==> config.mk <==
export PLATFORM = ihp-sg13g2
export DESIGN_NAME = serial_word_tx
export DESIGN_NICKNAME = d
export VERILOG_FILES = /design/src/rtl/serial_word_tx.sv
export SDC_FILE = /design/constraint.sdc
export NUM_CORES = 1
export LEC_CHECK = 0
export CORE_AREA = 20 20 83 86
export DETAILED_ROUTE_END_ITERATION = 7
export DIE_AREA = 0 0 103 106
export DONT_BUFFER_PORTS = 1
export PLACE_DENSITY = 0.68
export SKIP_CTS_REPAIR_TIMING = 1
export SLEW_MARGIN = 5
export SYNTH_ARGS = -nofsm -noshare
export SYNTH_HDL_FRONTEND = slang
export SYNTH_SLANG_ARGS = --single-unit
==> constraint.sdc <==
create_clock -name t_clk -period 0.8 [get_ports t_clk]
set_input_delay 0.04 -clock t_clk [delete_from_list [all_inputs] [get_ports t_clk]]
set_output_delay 0.04 -clock t_clk [all_outputs]
set_load 0.005 [all_outputs]
==> src/rtl/serial_word_tx.sv <==
// Parallel-to-serial word transmitter: accepts a WIDTH-bit word over valid/ready
// and emits it LSB-first after one guaranteed downstream-clear cycle.
module serial_word_tx #(
    parameter int unsigned WIDTH = 8
) (
    input  logic             t_clk,
    input  logic             r,
    input  logic             load_valid,
    input  logic [WIDTH-1:0] load_data,
    output logic             load_ready,
    output logic             ser_bit,
    output logic             ser_clr,
    output logic             ser_last,
    output logic             busy
);

    localparam int unsigned CW = (WIDTH > 1) ? $clog2(WIDTH) : 1;
    localparam logic [CW-1:0] CNT_LAST    = CW'(WIDTH - 1);
    localparam logic [CW-1:0] CNT_PENULT  = CW'(WIDTH - 2);

    typedef enum logic [1:0] {
        IDLE,
        CLR,
        SHIFT
    } state_t;

    state_t           state;
    logic [WIDTH-1:0] sreg;
    logic [CW-1:0]    cnt;

    assign load_ready = (state == IDLE);
    assign busy       = (state != IDLE);

    // ser_bit/ser_last are registered one edge ahead of the counter, so the bit
    // for SHIFT cycle n is loaded on the edge entering that cycle.
    always_ff @(posedge t_clk or posedge r) begin
        if (r) begin
            state    <= IDLE;
            sreg     <= '0;
            cnt      <= '0;
            ser_bit  <= 1'b0;
            ser_clr  <= 1'b1;
            ser_last <= 1'b0;
        end else begin
            case (state)
                IDLE: begin
                    ser_bit  <= 1'b0;
                    ser_clr  <= 1'b1;
                    ser_last <= 1'b0;
                    if (load_valid) begin
                        state <= CLR;
                        sreg  <= load_data;
                        cnt   <= '0;
                    end
                end
                CLR: begin
                    state    <= SHIFT;
                    ser_bit  <= sreg[0];
                    sreg     <= sreg >> 1;
                    ser_clr  <= 1'b0;
                    ser_last <= 1'b0;
                    cnt      <= '0;
                end
                SHIFT: begin
                    if (cnt == CNT_LAST) begin
                        state    <= IDLE;
                        ser_bit  <= 1'b0;
                        ser_clr  <= 1'b1;
                        ser_last <= 1'b0;
                    end else begin
                        cnt      <= cnt + 1'b1;
                        ser_bit  <= sreg[0];
                        sreg     <= sreg >> 1;
                        ser_clr  <= 1'b0;
                        ser_last <= (cnt == CNT_PENULT);
                    end
                end
                default: begin
                    state    <= IDLE;
                    ser_bit  <= 1'b0;
                    ser_clr  <= 1'b1;
                    ser_last <= 1'b0;
                end
            endcase
        end
    end

endmodule

==> ihp-sg13g2_excerpts/config.mk <==
# Some lines of ihp-sg13g2/config.mk
# The design's config.mk overrides what is set with ?=.
export DONT_USE_CELLS += \
sg13g2_lgcp_1 \
sg13g2_sighold \
sg13g2_slgcp_1 \
sg13g2_dfrbp_2
export IO_PLACER_V ?= Metal2
export IO_PLACER_H ?= Metal3
export CORE_MARGIN ?= 17.5
export PLACE_DENSITY ?= 0.65
export MIN_ROUTING_LAYER    ?= Metal2
export MAX_ROUTING_LAYER    ?= Metal5
==> ihp-sg13g2_excerpts/tech.lef <==
# Some lines of ihp-sg13g2/lef/sg13g2_tech.lef
LAYER Metal2
  TYPE ROUTING ;
  DIRECTION VERTICAL ;
  PITCH 0.48 ;
  WIDTH 0.20 ;
END Metal2
LAYER Metal3
  TYPE ROUTING ;
  DIRECTION HORIZONTAL ;
  PITCH 0.42 ;
  WIDTH 0.20 ;
END Metal3
LAYER Metal4
  TYPE ROUTING ;
  DIRECTION VERTICAL ;
  PITCH 0.48 ;
  WIDTH 0.20 ;
END Metal4
LAYER Metal5
  TYPE ROUTING ;
  DIRECTION HORIZONTAL ;
  PITCH 0.42 ;
  WIDTH 0.20 ;
END Metal5
# Some lines of ihp-sg13g2/lef/sg13g2_stdcell.lef
SITE CoreSite
  CLASS CORE ;
  SIZE 0.48 BY 3.78 ;
END CoreSite
==> ihp-sg13g2_excerpts/setRC.tcl <==
# Some lines of ihp-sg13g2/setRC.tcl
# Resistance in kohm and capacitance in pF, per um of wire. Final timing uses extracted values instead.
set_layer_rc -layer Metal2 -resistance 2.53519E-03 -capacitance 1.69121E-04
set_layer_rc -layer Metal3 -resistance 1.54329E-03 -capacitance 1.82832E-04
set_layer_rc -layer Metal4 -resistance 6.31424E-04 -capacitance 1.66454E-04
set_layer_rc -layer Metal5 -resistance 6.84051E-04 -capacitance 8.57431E-05
set_wire_rc -signal -resistance 2.07259E-03 -capacitance 1.73072E-04
set_wire_rc -clock -resistance 2.48603E-03 -capacitance 1.44812E-04
==> ihp-sg13g2_excerpts/cells.lib <==
/* Parts of the Liberty data used for synthesis and timing (excerpt, values as in the source).
   Cells: for some kinds of gate, the type with the most instances after synthesis of the first run.
   Some cells of the worst setup path after layout of the first run are included. Delay tables are
   given for some arcs of that path, cut to the rows and columns near its slews and loads. Of an
   arc's conditions, only those that set its delay on the path are kept. The other tables are
   samples, cut to their first index points. Everything else is left out. */
/* ihp-sg13g2/lib/sg13g2_stdcell_typ_1p20V_25C.lib */
library (sg13g2_stdcell_typ_1p20V_25C) {
  delay_model : table_lookup;
  capacitive_load_unit (1,pf);
  leakage_power_unit : "1pW";
  time_unit : "1ns";
  voltage_unit : "1V";
  nom_temperature : 25;
  nom_voltage : 1.2;
  operating_conditions (sg13g2_stdcell_typ_1p20V_25C) {
    process : 1;
    temperature : 25;
    voltage : 1.2;
  }
  power_lut_template (POWER_7x7ds1) {
    variable_1 : input_transition_time;
    variable_2 : total_output_net_capacitance;
  }
  lu_table_template (TIMING_DELAY_7x7ds1) {
    variable_1 : input_net_transition;
    variable_2 : total_output_net_capacitance;
  }
  power_lut_template (passive_POWER_7x1ds1) {
    variable_1 : input_transition_time;
  }
  cell (sg13g2_a221oi_1) {
    area : 14.5152;
    cell_leakage_power : 157.856;
    pin (Y) {
      direction : "output";
      function : "!((A1*A2)+(B1*B2)+C1)";
      timing () {
        related_pin : "A1";
        timing_sense : negative_unate;
        timing_type : combinational;
        when : "(A2 * B1 * !B2 * !C1)";
        cell_rise (TIMING_DELAY_7x7ds1) {
          index_1 ("0.0186, 0.0966, 0.174");
          index_2 ("0.001, 0.0234");
          values ( \
            "0.10679, 0.30735", \
            "0.135137, 0.3378", \
            "0.154811, 0.360753" \
          );
        }
      }
      timing () {
        related_pin : "C1";
        timing_sense : negative_unate;
        timing_type : combinational;
        when : "(A1 * !A2 * !B1 * !B2)";
        cell_fall (TIMING_DELAY_7x7ds1) {
          index_1 ("0.0966, 0.174");
          index_2 ("0.001, 0.0234");
          values ( \
            "0.0502378, 0.123184", \
            "0.0638506, 0.158274" \
          );
        }
      }
      internal_power () {
        related_pin : "C1";
        rise_power (POWER_7x7ds1) {
          index_1 ("0.0186, 0.0966");
          index_2 ("0.001, 0.0234, 0.039");
          values ( \
            "0.00379407, 0.00411218, 0.00411324", \
            "0.0036482, 0.00386888, 0.00390409" \
          );
        }
      }
    }
    pin (A1) {
      direction : "input";
      capacitance : 0.00296655;
    }
    pin (A2) {
      direction : "input";
      capacitance : 0.00300247;
    }
    pin (B1) {
      direction : "input";
      capacitance : 0.00292453;
    }
    pin (B2) {
      direction : "input";
      capacitance : 0.00302059;
    }
    pin (C1) {
      direction : "input";
      capacitance : 0.0028559;
    }
  }
  cell (sg13g2_buf_4) {
    area : 14.5152;
    pin (X) {
      direction : "output";
      function : "A";
      timing () {
        related_pin : "A";
        timing_sense : positive_unate;
        timing_type : combinational;
        cell_fall (TIMING_DELAY_7x7ds1) {
          index_1 ("0.0966, 0.174");
          index_2 ("0.001, 0.0936");
          values ( \
            "0.0998451, 0.165055", \
            "0.124525, 0.191821" \
          );
        }
      }
    }
    pin (A) {
      direction : "input";
      capacitance : 0.00370215;
    }
  }
  cell (sg13g2_dfrbpq_1) {
    area : 48.9888;
    cell_leakage_power : 510.516;
    pin (Q) {
      direction : "output";
      function : "IQ";
      timing () {
        related_pin : "CLK";
        timing_sense : non_unate;
        timing_type : rising_edge;
        cell_rise (TIMING_DELAY_7x7ds1) {
          index_1 ("0.0186, 0.0966");
          index_2 ("0.001, 0.0234");
          values ( \
            "0.156312, 0.221556", \
            "0.193883, 0.259702" \
          );
        }
      }
    }
    pin (CLK) {
      direction : "input";
      capacitance : 0.00276968;
      internal_power () {
        rise_power (passive_POWER_7x1ds1) {
          index_1 ("0.0186, 0.0966");
          values ( \
            "0.0110468, 0.0106605" \
          );
        }
      }
    }
    pin (D) {
      direction : "input";
      capacitance : 0.00141962;
    }
    pin (RESET_B) {
      direction : "input";
      capacitance : 0.00508666;
    }
    ff (IQ,IQN) {
      clear : "RESET_B'";
      clocked_on : "CLK";
      next_state : "D";
    }
  }
  cell (sg13g2_inv_1) {
    area : 5.4432;
    cell_leakage_power : 63.0032;
    pin (Y) {
      direction : "output";
      function : "!(A)";
    }
    pin (A) {
      direction : "input";
      capacitance : 0.00286745;
    }
  }
  cell (sg13g2_nand3_1) {
    area : 9.072;
    pin (Y) {
      direction : "output";
      function : "!(A*B*C)";
      timing () {
        related_pin : "B";
        timing_sense : negative_unate;
        timing_type : combinational;
        cell_fall (TIMING_DELAY_7x7ds1) {
          index_1 ("0.0186, 0.0966");
          index_2 ("0.001, 0.0234, 0.039");
          values ( \
            "0.0533148, 0.188643, 0.281644", \
            "0.0793009, 0.223065, 0.316535" \
          );
        }
      }
    }
    pin (A) {
      direction : "input";
      capacitance : 0.00287977;
    }
    pin (B) {
      direction : "input";
      capacitance : 0.00300949;
    }
    pin (C) {
      direction : "input";
      capacitance : 0.00297917;
    }
  }
  cell (sg13g2_nor2b_1) {
    area : 9.072;
    cell_leakage_power : 130.258;
    pin (Y) {
      direction : "output";
      function : "!(A+!B_N)";
    }
    pin (A) {
      direction : "input";
      capacitance : 0.00292348;
    }
    pin (B_N) {
      direction : "input";
      capacitance : 0.00226593;
    }
  }
}
* Cells and area after synthesis of the first run, for the excerpt's cell types
** Instances and area
- dfrbpq_1 :: count 16, area of all instances 783.8 um^2
- a221oi_1 :: count 14, area of all instances 203.2 um^2
- inv_1 :: count 11, area of all instances 59.9 um^2
- nor2b_1 :: count 10, area of all instances 90.7 um^2
- buf_4 :: count 3, area of all instances 43.5 um^2
- nand3_1 :: count 1, area of all instances 9.1 um^2
- types not in the excerpt (17) :: count 34, area of all instances 437.2 um^2
- all cells :: count 89, area of all instances 1627.4 um^2

* Slew, load and delay along the final worst setup path of the first run
Loads are pin plus wire capacitance. Wire resistance can move a delay away from a plain table lookup.
** Launch
- Kind :: flip-flop to flip-flop
- Launch clock arrival :: 0.1866 ns
** Arcs
- dfrbpq_1 :: arc CLK->Q, edge in and out rise->rise, wire delay to the input 0.0000 ns, input transition 0.0489 ns, output load 0.0072 pF, arc delay 0.1892 ns, output arrival 0.3757 ns
- nand3_1 :: arc B->Y, edge in and out rise->fall, wire delay to the input 0.0001 ns, input transition 0.0397 ns, output load 0.0131 pF, arc delay 0.1348 ns, output arrival 0.5106 ns
- buf_4 :: arc A->X, edge in and out fall->fall, wire delay to the input 0.0001 ns, input transition 0.1291 ns, output load 0.0336 pF, arc delay 0.1332 ns, output arrival 0.6440 ns
- a221oi_1 :: arc A1->Y, edge in and out fall->rise, wire delay to the input 0.0005 ns, input transition 0.0421 ns, output load 0.0076 pF, arc delay 0.1744 ns, output arrival 0.8189 ns
- a221oi_1 :: arc C1->Y, edge in and out rise->fall, wire delay to the input 0.0001 ns, input transition 0.1592 ns, output load 0.0029 pF, arc delay 0.0687 ns, output arrival 0.8877 ns
** End of the path
- Data arrival time :: 0.8877 ns
- Required time :: 0.8585 ns
- Setup slack :: -0.0292 ns

==> summary.md, run 1 <==
| Metric | Value |
|---|---|
| Crit path DAT | a little under 900 ps |
| Antenna violations before repair | 0 |
| Drt initial violations | between 40 and 50 |
| Die height | around 110 um |
| Antenna cells | 0 |
| Placer Congestion | between 0.4 and 0.5 |
| CP max FO | 8 |
| # rows | 16 |
| Vias in the first global route | 742 |
| Die width | around 100 um |
| Ys Warns | 1 |
| Worst Setup Path Type | flip-flop to flip-flop |
| Post-synthesis sequential area ratio | between 40% and 50% |
| XOR/XNOR share of the synthesized area | 0% |
| RSZ-0062 raised after global routing | yes |
| Global routing usage on Metal4 | 0% |
| GR peak layer | Metal2 |
| Simple-gate share of the synthesized area | 13.4% |
| Nets | ~130 |
| Root Buffer | buf_2 |
| Detailed-route vias per instance | roughly 6.4 |
| Violated checks | setup timing |
| Port Buffers | 0 |
| Power per Cell Area | between 1500 and 2000 nW/um^2 |
| Routed length per instance | between 20 and 30 um |
| Metal2 Use GR | between 10 and 15% |
| Largest net degree at the start of global routing | 12 |
| Slew @ Worst Pin | 222 ps |
| Max-fanout violation count | 0 |
| Design area | approximately 1800 um^2 |
| Mux cell area share after synthesis | between 9 and 10% |
| CTS buffer count | 5 |
| Filler instances | 230 |
| Max Root-Sink Buffers | 2 |
| Routed WL | between 2 and 3 mm |
| Clk pin slew, worst setup/hold paths | 50 ps |
| Maximum VDD drop | 11.5 mV |
| Setup ws final | -29.2 ps |
| Sink Count | 16 |
| Critical path capture point type | flip-flop |
| 1st-pass router iterations | 4 |
| Cells after Synth | between 80 and 90 |
| Top-Level Pins | 16 |
| Worst-Skew Late Latency | about 190 ps |
| Syn Std Cell Area | around 1600 um^2 |
| DRC | 0 |
| Mapped Avg Cell Area | roughly 18 um^2 |
| Placement Cell Area | approximately 1700 um^2 |
| CTS tree | built |
| Final setup fails | 11 |
| Nets in the synthesized netlist | 100 |
| Post-synthesis register bit count | 16 |
| DP HPWL | between 2 and 2.5 mm |
| Worst min path class | input pin to flip-flop |
| First-pass GRT wire length | 4.59 mm |
| Register area | 787 um^2 |
| Final min period | approximately 830 ps |
| Layout cell share with drive strength beyond 1 | a little under a fifth |
| Total grt overflow | 0 |
| Compound-gate portion of the synthesized area | a little under a fifth |
| Die area | between 10000 and 15000 um^2 |
| P_leak | 129 nW |
| Slew Limit Fails | 0 |
| Max-cap viol count | 0 |
| Hold Fails Final Rpt | 0 |
| N_taps | 0 |
| Metal3 usage | under 10% |
| Relative slew slack | 91.1% |
| Via count | slightly above 700 |
| Final core occ | between 40% and 50% |
| Antenna Nets Post-Route | 0 |
| Final Skew | between 3 and 4 ps |
| Core Region | 3770 um^2 |
| Netlist cell types | 23 |
| Worst path required time | ~860 ps |
| Largest family of logic cells by synthesized area | compound AO/OA/AOI/OAI gates |
| Startpoint Class | flip-flop |
| Status | finished with violations |
| Total track usage | just over 4% |
| Initial Utilization | between 40% and 50% |
| Area of the multi-input gates | ~670 um^2 |
| Fmax | 1.21 GHz |
| Crit share post-route | 104% |
| H-tree depth | 2 |
| Layout area overhead | 12.8% |
==> worst max-delay path: stages (launching register included) <==
cell      delay [ps]
dfrbpq_1         190
nand3_1          130
buf_4            130
a221oi_1         170
a221oi_1          70
==> worst paths after layout <==
| check | start | end | slack, ps | cells past startpoint |
|---|---|---|---|---|
| min reg2reg | sreg[0] | ser_bit | 300 | 1 |
| max | cnt[1] | sreg[5] | -30 | 4 |
| max reg2reg | cnt[1] | sreg[5] | -30 | 4 |
| max in group asynchronous | r | ser_bit | 500 | 2 |
| min | load_valid | sreg[7] | 20 | 2 |
| min in group asynchronous | r | sreg[2] | 170 | 1 |
==> synth_stat cells (all sizes together) <==
library cell / number / share of area [%]
a21o: 4 / 3.1
a221oi: 14 / 12
a22oi: 2 / 1.3
and2: 4 / 2.2
and3: 1 / 0.78
buf: 7 / 6.7
dfrbpq: 16 / 48
inv: 12 / 4.1
mux2: 8 / 9.0
nand2: 1 / 0.45
nand2b: 1 / 0.56
nand3: 1 / 0.56
nand3b: 1 / 0.78
nor2: 1 / 0.45
nor2b: 11 / 6.4
nor4: 1 / 0.67
o21ai: 3 / 1.7
or2: 1 / 0.56
==> through the flow <==
stage	instances	hold WS (ps)	setup WS, ps	power, mW	setup TNS (ps)
final	112	17.5	-29.2	3.14	-126
after floorplan	89	195	22.7	2.49	0
after detailed placement	103	135	-30.4	2.77	-104
after CTS	108	-62.9	-58.3	3.07	-315
after global placement	103	132	-19.7	2.74	-117
after global routing	112	1.49	-87.4	3.33	-785
==> report_power, final <==
part | switching, mW | internal (mW)
sequential | 0.119 | 1.57
combinational | 0.552 | 0.601
clock | 0.168 | 0.123
total | 0.840 | 2.30
==> layer usage <==
metal | part of all wire [%] | vias up | wire length (um)
Metal5 | 0 | - | 0
Metal2 | 54 | 330 | 1540
Metal3 | 45 | 8 | 1300
Metal4 | 1.0 | 0 | 30
Metal1 | - | 378 | -
==> flip-flops by register name, summed over array words and instances, names as in the netlist <==
signal    cells
sreg          8
state         2
ser_clr       1
ser_bit       1
ser_last      1
cnt           3
==> cells by family after synthesis <==
logic type / after synthesis
buffers and inverters: 19
muxes: 8
DFF: 16
and+or+nand+nor: 23
AOI/OAI and AO/OA: 23
==> placed cells by master, fill, tap and decap left out <==
master          n
buf_1          15
dfrbpq_1       14
nand2_1         1
mux2_1          7
o21ai_1         3
and2_1          3
a221oi_1       14
buf_8           2
inv_2           1
inv_1          11
nand3b_1        1
a21o_1          4
and2_2          1
buf_2           7
dlygate4sd3_1   1
a22oi_1         2
mux2_2          1
nand2b_1        1
nand3_1         1
and3_1          1
or2_1           1
nor2_2          1
nor2b_2         1
nor4_1          1
nor2b_1        10
dfrbpq_2        2
buf_4           5
==> final cells by class <==
class,count,share of cell area (%)
sequential,16,42.9
multi-input combinational,54,36.7
timing repair buffer,25,14.3
inverter,12,3.66
clock buffer,5,2.47
No activity file was read; power rests on OpenSTA's default activity.
==> inputs of run 2 (changes only) <==
--- a/config.mk
+++ b/config.mk
@@ -5,12 +5,14 @@
 export SDC_FILE = /design/constraint.sdc
 export NUM_CORES = 1
 export LEC_CHECK = 0
+export ABC_AREA = 1
 export CORE_AREA = 20 20 83 86
 export DETAILED_ROUTE_END_ITERATION = 7
 export DIE_AREA = 0 0 103 106
 export DONT_BUFFER_PORTS = 1
-export PLACE_DENSITY = 0.68
+export PLACE_DENSITY = 0.63
 export SKIP_CTS_REPAIR_TIMING = 1
+export SKIP_LAST_GASP = 1
 export SLEW_MARGIN = 5
 export SYNTH_ARGS = -nofsm -noshare
 export SYNTH_HDL_FRONTEND = slang
==> run 2 against run 1 <==
The run still ends with setup timing unresolved. Power up 8.9%. Worst hold slack improved by 9.6 ps. Wire length decreased by 0.14%. Largest power group unchanged. Highest routed layer unchanged.
==> summary.md, run 2 <==
| Metric | Value |
|---|---|
| Biggest regs | sreg (8), cnt (3), state (2) |
| Dominant synthesized flop cell | dfrbpq_1 |
| Nets | 137 (+9.6%) |
| Drt initial violations | 43 (+2.4%) |
| RSZ-0062 raised after global routing | yes |
| Placer Congestion | 0.474 (-2.8%) |
| Placed insts | 113 (+9.7%) |
| Crit share post-route | 102% (-2.1 points) |
| Fmax | 1.23 GHz (+2.0%) |
| Violated checks | setup timing |
| Most area-hungry cell type in the Yosys netlist | dfrbpq_1 |
| Worst flop-to-flop path startpoint | state[0] |
| Power per Cell Area | 1870 nW/um^2 (+9.2%) |
| Final core occ | 48.5% (-0.14 points) |
| Netlist cell types | 17 (-26%) |
| Ys Warns | 1 (unchanged) |
| R2R cell count | 8 (+4) |
| Hold Crit Depth | 4 (+2) |
| Startpoint Class | flip-flop |
| Core Region | 3770 um^2 (unchanged) |
| Slew @ Worst Pin | 224 ps (+1.58 ps) |
| Antenna Nets Post-Route | 0 (unchanged) |
| CTS tree | built |
| Synth top area share | 53.9% (+5.8 points) |
| Worst-Skew Late Latency | 190 ps (about the same) |
| H-tree depth | 2 (unchanged) |
| R2r setup slk | -10 ps (+20 ps) |
| Port Buffers | 0 (unchanged) |
| Final setup fails | 3 (-8) |
| Switching share of total power | 31.9% (+5.2 points) |
| Worst r2r dst | sreg[5] |
| Post-synthesis register bit count | 16 (unchanged) |
| Largest family of logic cells by synthesized area | simple AND/OR/NAND/NOR gates |
| Most frequent cells in the layout | nand2_1 (25), nand2_2 (22), buf_1 (18), dfrbpq_1 (14), nand4_1 (11) |
| Die width | 103 um (unchanged) |
| Root Buffer | buf_2 |
| Combinational Power Share | 41.5% (+4.7 points) |
| Cells after Synth | 97 (+9.0%) |
| Hold Fails Final Rpt | 0 (unchanged) |
| Final min period | 813 ps (-16.5 ps) |
| Sequential power share | 48.6% (-5.4 points) |
| Commonest cells post-synth | nand2_1 (40), dfrbpq_1 (16), nand4_1 (11), nand2_2 (7), inv_1 (5) |
| Max reg flops | 8 (unchanged) |
| Vias in the first global route | 776 (+4.6%) |
| Max-fanout violation count | 0 (unchanged) |
| Max-cap viol count | 0 (unchanged) |
| DRC | 0 (unchanged) |
| Reg with most FFs | sreg |
| CTS buffer count | 5 (unchanged) |
| Compound-gate portion of the synthesized area | 1.25% (-17 points) |
| Crit path DAT | 890 ps (about the same) |
| Sink Count | 16 (unchanged) |
| Total track usage | 3.94% (-0.096 points) |
| Worst path required time | 880 ps (+20 ps) |
| Antenna cells | 0 (unchanged) |
| Top-Level Pins | 16 (unchanged) |
| Non-Filler Instances | 126 (+13%) |
| Routed length per instance | 22.8 um (-11%) |
| Via count | 723 (+0.98%) |
| XOR/XNOR share of the synthesized area | 0.999% (+1.0 points) |
| Net Sw Power | 1.09 mW (+30%) |
| Layout area overhead | 26.0% |
| Setup ws final | -12.8 ps (+16.5 ps) |
| Max Root-Sink Buffers | 2 (unchanged) |
| Worst min path class | input pin to flip-flop |
| P_leak | 128 nW (-0.91%) |
| Int Pwr | 2.33 mW (+1.2%) |
| Worst Setup Path Type | flip-flop to flip-flop |
| Status | finished with violations |
| Syn Std Cell Area | 1450 um^2 (-11%) |
| Clk pin slew, worst setup/hold paths | 60 ps (about the same) |
| Routed WL | 2.87 mm (-0.14%) |
| N_taps | 0 (unchanged) |
| Post-synthesis sequential area ratio | 53.9% (+5.8 points) |
| Final Skew | 9.43 ps (+5.57 ps) |
| Total grt overflow | 0 (unchanged) |
| First-pass GRT wire length | 4.47 mm (-2.7%) |
| Layout cell share with drive strength beyond 1 | 31.0% (+12 points) |
| Detailed-route vias per instance | 5.74 (-10%) |
| Simple-gate share of the synthesized area | 38.6% (+25 points) |
| Relative slew slack | 91.1% (about the same) |
| Die height | 106 um (unchanged) |
| Hold Path Sink | sreg[2] |
| Slew Limit Fails | 0 (unchanged) |
| Initial Utilization | 38.5% (-4.6 points) |
| DP HPWL | 2.03 mm (-7.8%) |
| Area contributors post-synth | dfrbpq_1 (54%), nand2_1 (20%), nand4_1 (8.2%), nand2_2 (5.2%), nor2_1 (2.0%) |
| Die area | 10900 um^2 (unchanged) |
| Clk pwr share | 9.9% (+0.6 points) |
| Nets in the synthesized netlist | 108 (+8.0%) |
| Commonest non-fill, non-tap cell in the layout | nand2_1 |
| 1st-pass router iterations | 4 (unchanged) |
| Mapped Avg Cell Area | 15.0 um^2 (-18%) |
| Antenna violations before repair | 0 (unchanged) |
| CP max FO | 7 (-1) |
| Count leader, synth | nand2_1 |
| Largest net degree at the start of global routing | 9 (-3) |
| HP Start | load_data[2] |
| Critical path capture point type | flip-flop |
| Mux cell area share after synthesis | 0% (-9.0 points) |
| Maximum VDD drop | 13.5 mV (+17%) |
| # rows | 16 (unchanged) |
==> run 2: cell count changes after synthesis, sizes merged, moves of 3 or more <==
cell / delta
a21o: -4
a221oi: -14
and2: -3
buf: -4
inv: -4
mux2: -8
nand2: +46
nand4: +11
nor2: +3
nor2b: -10
==> run 2: power by group through the flow <==
stage                     Clock (mW)  Sequential (mW)  Combinational [mW]
after global placement             0             1.66                1.09
after global routing           0.392             1.69                1.60
final                          0.337             1.66                1.42
after detailed placement           0             1.67                1.12
after CTS                      0.344             1.66                1.12
after floorplan                    0             1.65               0.726
==> run 2: cells by family (layout without fill, tap and decap cells) <==
family                 Yosys count  after routing
AO/OA/AOI/OAI                    2              2
buffers and inverters           11             40
XOR/XNOR                         1              1
AND/OR/NAND/NOR                 67             67
flip-flops                      16             16
==> run 2: worst max-delay path by stage <==
stage	from	endpoint	slack (ps)	cells after the start
finish	state[0]	sreg[5]	-10	8
global route	state[0]	sreg[5]	-80	8
CTS	state[0]	sreg[5]	-80	7
detailed placement	state[0]	sreg[3]	-70	7
global placement	state[0]	sreg[6]	-30	7
floorplan	state[0]	sreg[0]	3	6
==> run 2: area by class of cell <==
class	count	area, um^2
Sequential cell	16	787
Fill cell	244	1940
Inverter	8	61.7
Multi-Input combinational cell	70	648
Clock buffer	7	59.9
Timing Repair Buffer	25	274
==> run 2: metal layers <==
| metal | track usage, % | routed length [um] |
|---|---|---|
| Metal5 | 0 | 0 |
| Metal3 | 5.76 | 1130 |
| Metal4 | 0 | 68 |
| Metal2 | 10.8 | 1670 |
==> run 2: per-stage QoR <==
step           power [mW]  TNS, ps  hold WS [ps]  worst slack (ps)  instance area [um^2]
3_5_place_dp         2.79     -452           136             -74.6                  1590
6_report             3.42    -31.0          27.1             -12.8                  1830
4_1_cts              3.12     -494         -68.0             -81.7                  1650
5_1_grt              3.68     -593          12.1             -77.0                  1830
2_1_floorplan        2.38        0           130              3.04                  1460
3_3_place_gp         2.76     -191           136             -32.1                  1590
==> run 2: critical path, stage by stage (launching register included) <==
cell and delay (ps):
dfrbpq_2 210, inv_2 40, nand2_2 60, inv_2 40, nand2_2 80, nand3_1 50, buf_4 130, nand2_2 70
nand2_2 30
==> inputs of run 3 (changes only) <==
--- a/config.mk
+++ b/config.mk
@@ -10,6 +10,7 @@
 export DETAILED_ROUTE_END_ITERATION = 7
 export DIE_AREA = 0 0 103 106
 export DONT_BUFFER_PORTS = 1
+export HOLD_SLACK_MARGIN = 0.06
 export PLACE_DENSITY = 0.63
 export SKIP_CTS_REPAIR_TIMING = 1
 export SKIP_LAST_GASP = 1
==> run 3 against run 2 <==
Wire length barely moved. Critical endpoint unchanged. Power rose by 0.44%. Clock power barely moved. The run still ends with setup timing unresolved. Flip-flop and latch count did not move. Combinational power barely moved. Setup slack improved by 1.4 ps. Die area did not move. Via count rose by 1.9%. Worst hold slack improved by 100 ps. Critical path type unchanged.
==> summary.md, run 3 (synthesis results as in run 2) <==
| Metric | Value |
|---|---|
| Slew @ Worst Pin | 224 ps (+0.00358 ps) |
| H-tree depth | 2 (unchanged) |
| Clk pin slew, worst setup/hold paths | 50 ps (about the same) |
| Final min period | 811 ps (-1.36 ps) |
| DRT Metal2 WL | 1.68 mm (+0.78%) |
| RSZ-0062 raised after global routing | yes |
| Metal3 Wirelength | 1.13 mm (unchanged) |
| Layout area overhead | 33.8% |
| Worst Setup Path Type | flip-flop to flip-flop |
| Core Region | 3770 um^2 (unchanged) |
| Violated checks | setup timing |
| Die height | 106 um (unchanged) |
| Maximum VDD drop | 12.7 mV (-5.9%) |
| Root Buffer | buf_2 |
| R2R cell count | 8 (unchanged) |
| Worst path slowest cell | dfrbpq_2 |
| Biggest regs | sreg (8), cnt (3), state (2) |
| # rows | 16 (unchanged) |
| Critical path capture point type | flip-flop |
| Wire length on Metal4 | 54 um (-21%) |
| Worst min path class | input pin to flip-flop |
| Fmax | 1.23 GHz (+0.17%) |
| Initial Utilization | 38.5% (unchanged) |
| DP HPWL | 2.03 mm (unchanged) |
| Final Skew | 10.1 ps (+0.695 ps) |
| Die width | 103 um (unchanged) |
| Routed WL | 2.87 mm (about the same) |
| CP max FO | 7 (unchanged) |
| Worst path max stage delay | 210 ps (about the same) |
| Most frequent cells in the layout | nand2_1 (25), nand2_2 (22), buf_1 (18), dfrbpq_1 (14), nand4_1 (11) |
| Combinational Power Share | 41.7% (+0.2 points) |
| Status | finished with violations |
| DRC | 0 (unchanged) |
| Final core occ | 51.5% (+3.0 points) |
| Routed length per instance | 21.5 um (-5.3%) |
| Vias in the first global route | 776 (unchanged) |
| Slew Limit Fails | 0 (unchanged) |
| P_leak | 125 nW (-2.1%) |
| Worst r2r dst | sreg[5] |
| Antenna Nets Post-Route | 0 (unchanged) |
| Total grt overflow | 0 (unchanged) |
| Setup ws final | -11.4 ps (+1.36 ps) |
| CP Cell Sequence | inv_2 -> nand2_2 -> inv_2 -> nand2_2 -> nand3_1 -> buf_4 -> nand2_2 -> nand2_2 |
| CTS tree | built |
| Via count | 737 (+1.9%) |
| Crit path DAT | 890 ps (about the same) |
| Total track usage | 3.94% (unchanged) |
| Top routing layer used | Metal4 |
| Reg with most FFs | sreg |
| Commonest non-fill, non-tap cell in the layout | nand2_1 |
| Antenna cells | 0 (unchanged) |
| Hold Path Sink | cnt[1] |
| Sequential power share | 48.5% (about the same) |
| Max-fanout violation count | 0 (unchanged) |
| Startpoint Class | flip-flop |
| Drt initial violations | 72 (+67%) |
| Worst path required time | 880 ps (about the same) |
| Die area | 10900 um^2 (unchanged) |
| Hold Crit Depth | 4 (unchanged) |
| Clk pwr share | 9.8% (about the same) |
| Setup TNS | -24.8 ps (+6.16 ps) |
| Top-Level Pins | 16 (unchanged) |
| R2r setup slk | -10 ps (about the same) |
| Hold Fails Final Rpt | 0 (unchanged) |
| Port Buffers | 0 (unchanged) |
| Max Root-Sink Buffers | 2 (unchanged) |
| Power per Cell Area | 1760 nW/um^2 (-5.5%) |
| 1st-pass router iterations | 4 (unchanged) |
| Sink Count | 16 (unchanged) |
| Worst-Skew Late Latency | 190 ps (about the same) |
| Detailed-route vias per instance | 5.54 (-3.4%) |
| First-pass GRT wire length | 4.47 mm (unchanged) |
| Antenna violations before repair | 0 (unchanged) |
| Max reg flops | 8 (unchanged) |
| Largest net degree at the start of global routing | 9 (unchanged) |
| N_taps | 0 (unchanged) |
| Crit-path most repeated cell | nand2_2 |
| CTS buffer count | 5 (unchanged) |
| Layout cell share with drive strength beyond 1 | 29.3% (-1.6 points) |
| HP Start | load_valid |
| Worst flop-to-flop path startpoint | state[0] |
| Relative slew slack | 91.1% (about the same) |
| Net Sw Power | 1.09 mW (-0.28%) |
| Int Pwr | 2.34 mW (+0.78%) |
| Placer Congestion | 0.474 (unchanged) |
| Final setup fails | 3 (unchanged) |
| Nets | 144 (+5.1%) |
| Switching share of total power | 31.7% (-0.23 points) |
| Max-cap viol count | 0 (unchanged) |
| Crit share post-route | 101% (-0.17 points) |
==> run 3: changes by cell type in the layout (fill, tap and decap cells not counted), sizes merged <==
cell         previous run  this run
dlygate4sd3             3        10
==> run 3: stage by stage <==
| step | area [um^2] | power [mW] | setup slack [ps] | std cells | hold slack, ps |
|---|---|---|---|---|---|
| 4_1_cts | 1650 | 3.12 | -81.7 | 120 | -68.0 |
| 2_1_floorplan | 1460 | 2.38 | 3.04 | 97 | 130 |
| 3_3_place_gp | 1590 | 2.76 | -32.1 | 113 | 136 |
| 6_report | 1950 | 3.43 | -11.4 | 133 | 128 |
| 5_1_grt | 1950 | 3.70 | -77.0 | 133 | 137 |
| 3_5_place_dp | 1590 | 2.79 | -74.6 | 113 | 136 |
==> run 3: how the worst max path moves through the flow <==
| stage | startpoint | end | slack [ps] | cells after the start |
|---|---|---|---|---|
| 5_1_grt | state[0] | sreg[5] | -80 | 8 |
| 3_5_place_dp | state[0] | sreg[3] | -70 | 7 |
| 2_1_floorplan | state[0] | sreg[0] | 3 | 6 |
| 4_1_cts | state[0] | sreg[5] | -80 | 7 |
| 3_3_place_gp | state[0] | sreg[6] | -30 | 7 |
| 6_report | state[0] | sreg[5] | -10 | 8 |
==> run 3: worst max-delay path: cells and delay by family (launching register included) <==
kind	cells	cell delay (ps)
and+or+nand+nor	5	290
buffers and inverters	3	210
DFF	1	210
==> run 3: cell type report <==
cell class	instances	area, um^2
Fill cell	231	1830
Sequential cell	16	787
Multi-Input combinational cell	70	648
Timing Repair Buffer	32	388
Inverter	8	61.7
Clock buffer	7	59.9
==> run 3: routing by layer <==
| layer | track usage [%] | up-vias |
|---|---|---|
| Metal1 | - | 395 |
| Metal4 | 0 | 0 |
| Metal2 | 10.8 | 330 |
| Metal5 | 0 | - |
| Metal3 | 5.76 | 12 |
==> run 3: power groups by stage <==
| stage | Clock [mW] | Combinational, mW | Sequential [mW] |
|---|---|---|---|
| after global routing | 0.392 | 1.61 | 1.69 |
| after global placement | 0 | 1.09 | 1.66 |
| after CTS | 0.344 | 1.12 | 1.66 |
| after floorplan | 0 | 0.726 | 1.65 |
| after detailed placement | 0 | 1.12 | 1.67 |
| final | 0.338 | 1.43 | 1.66 |
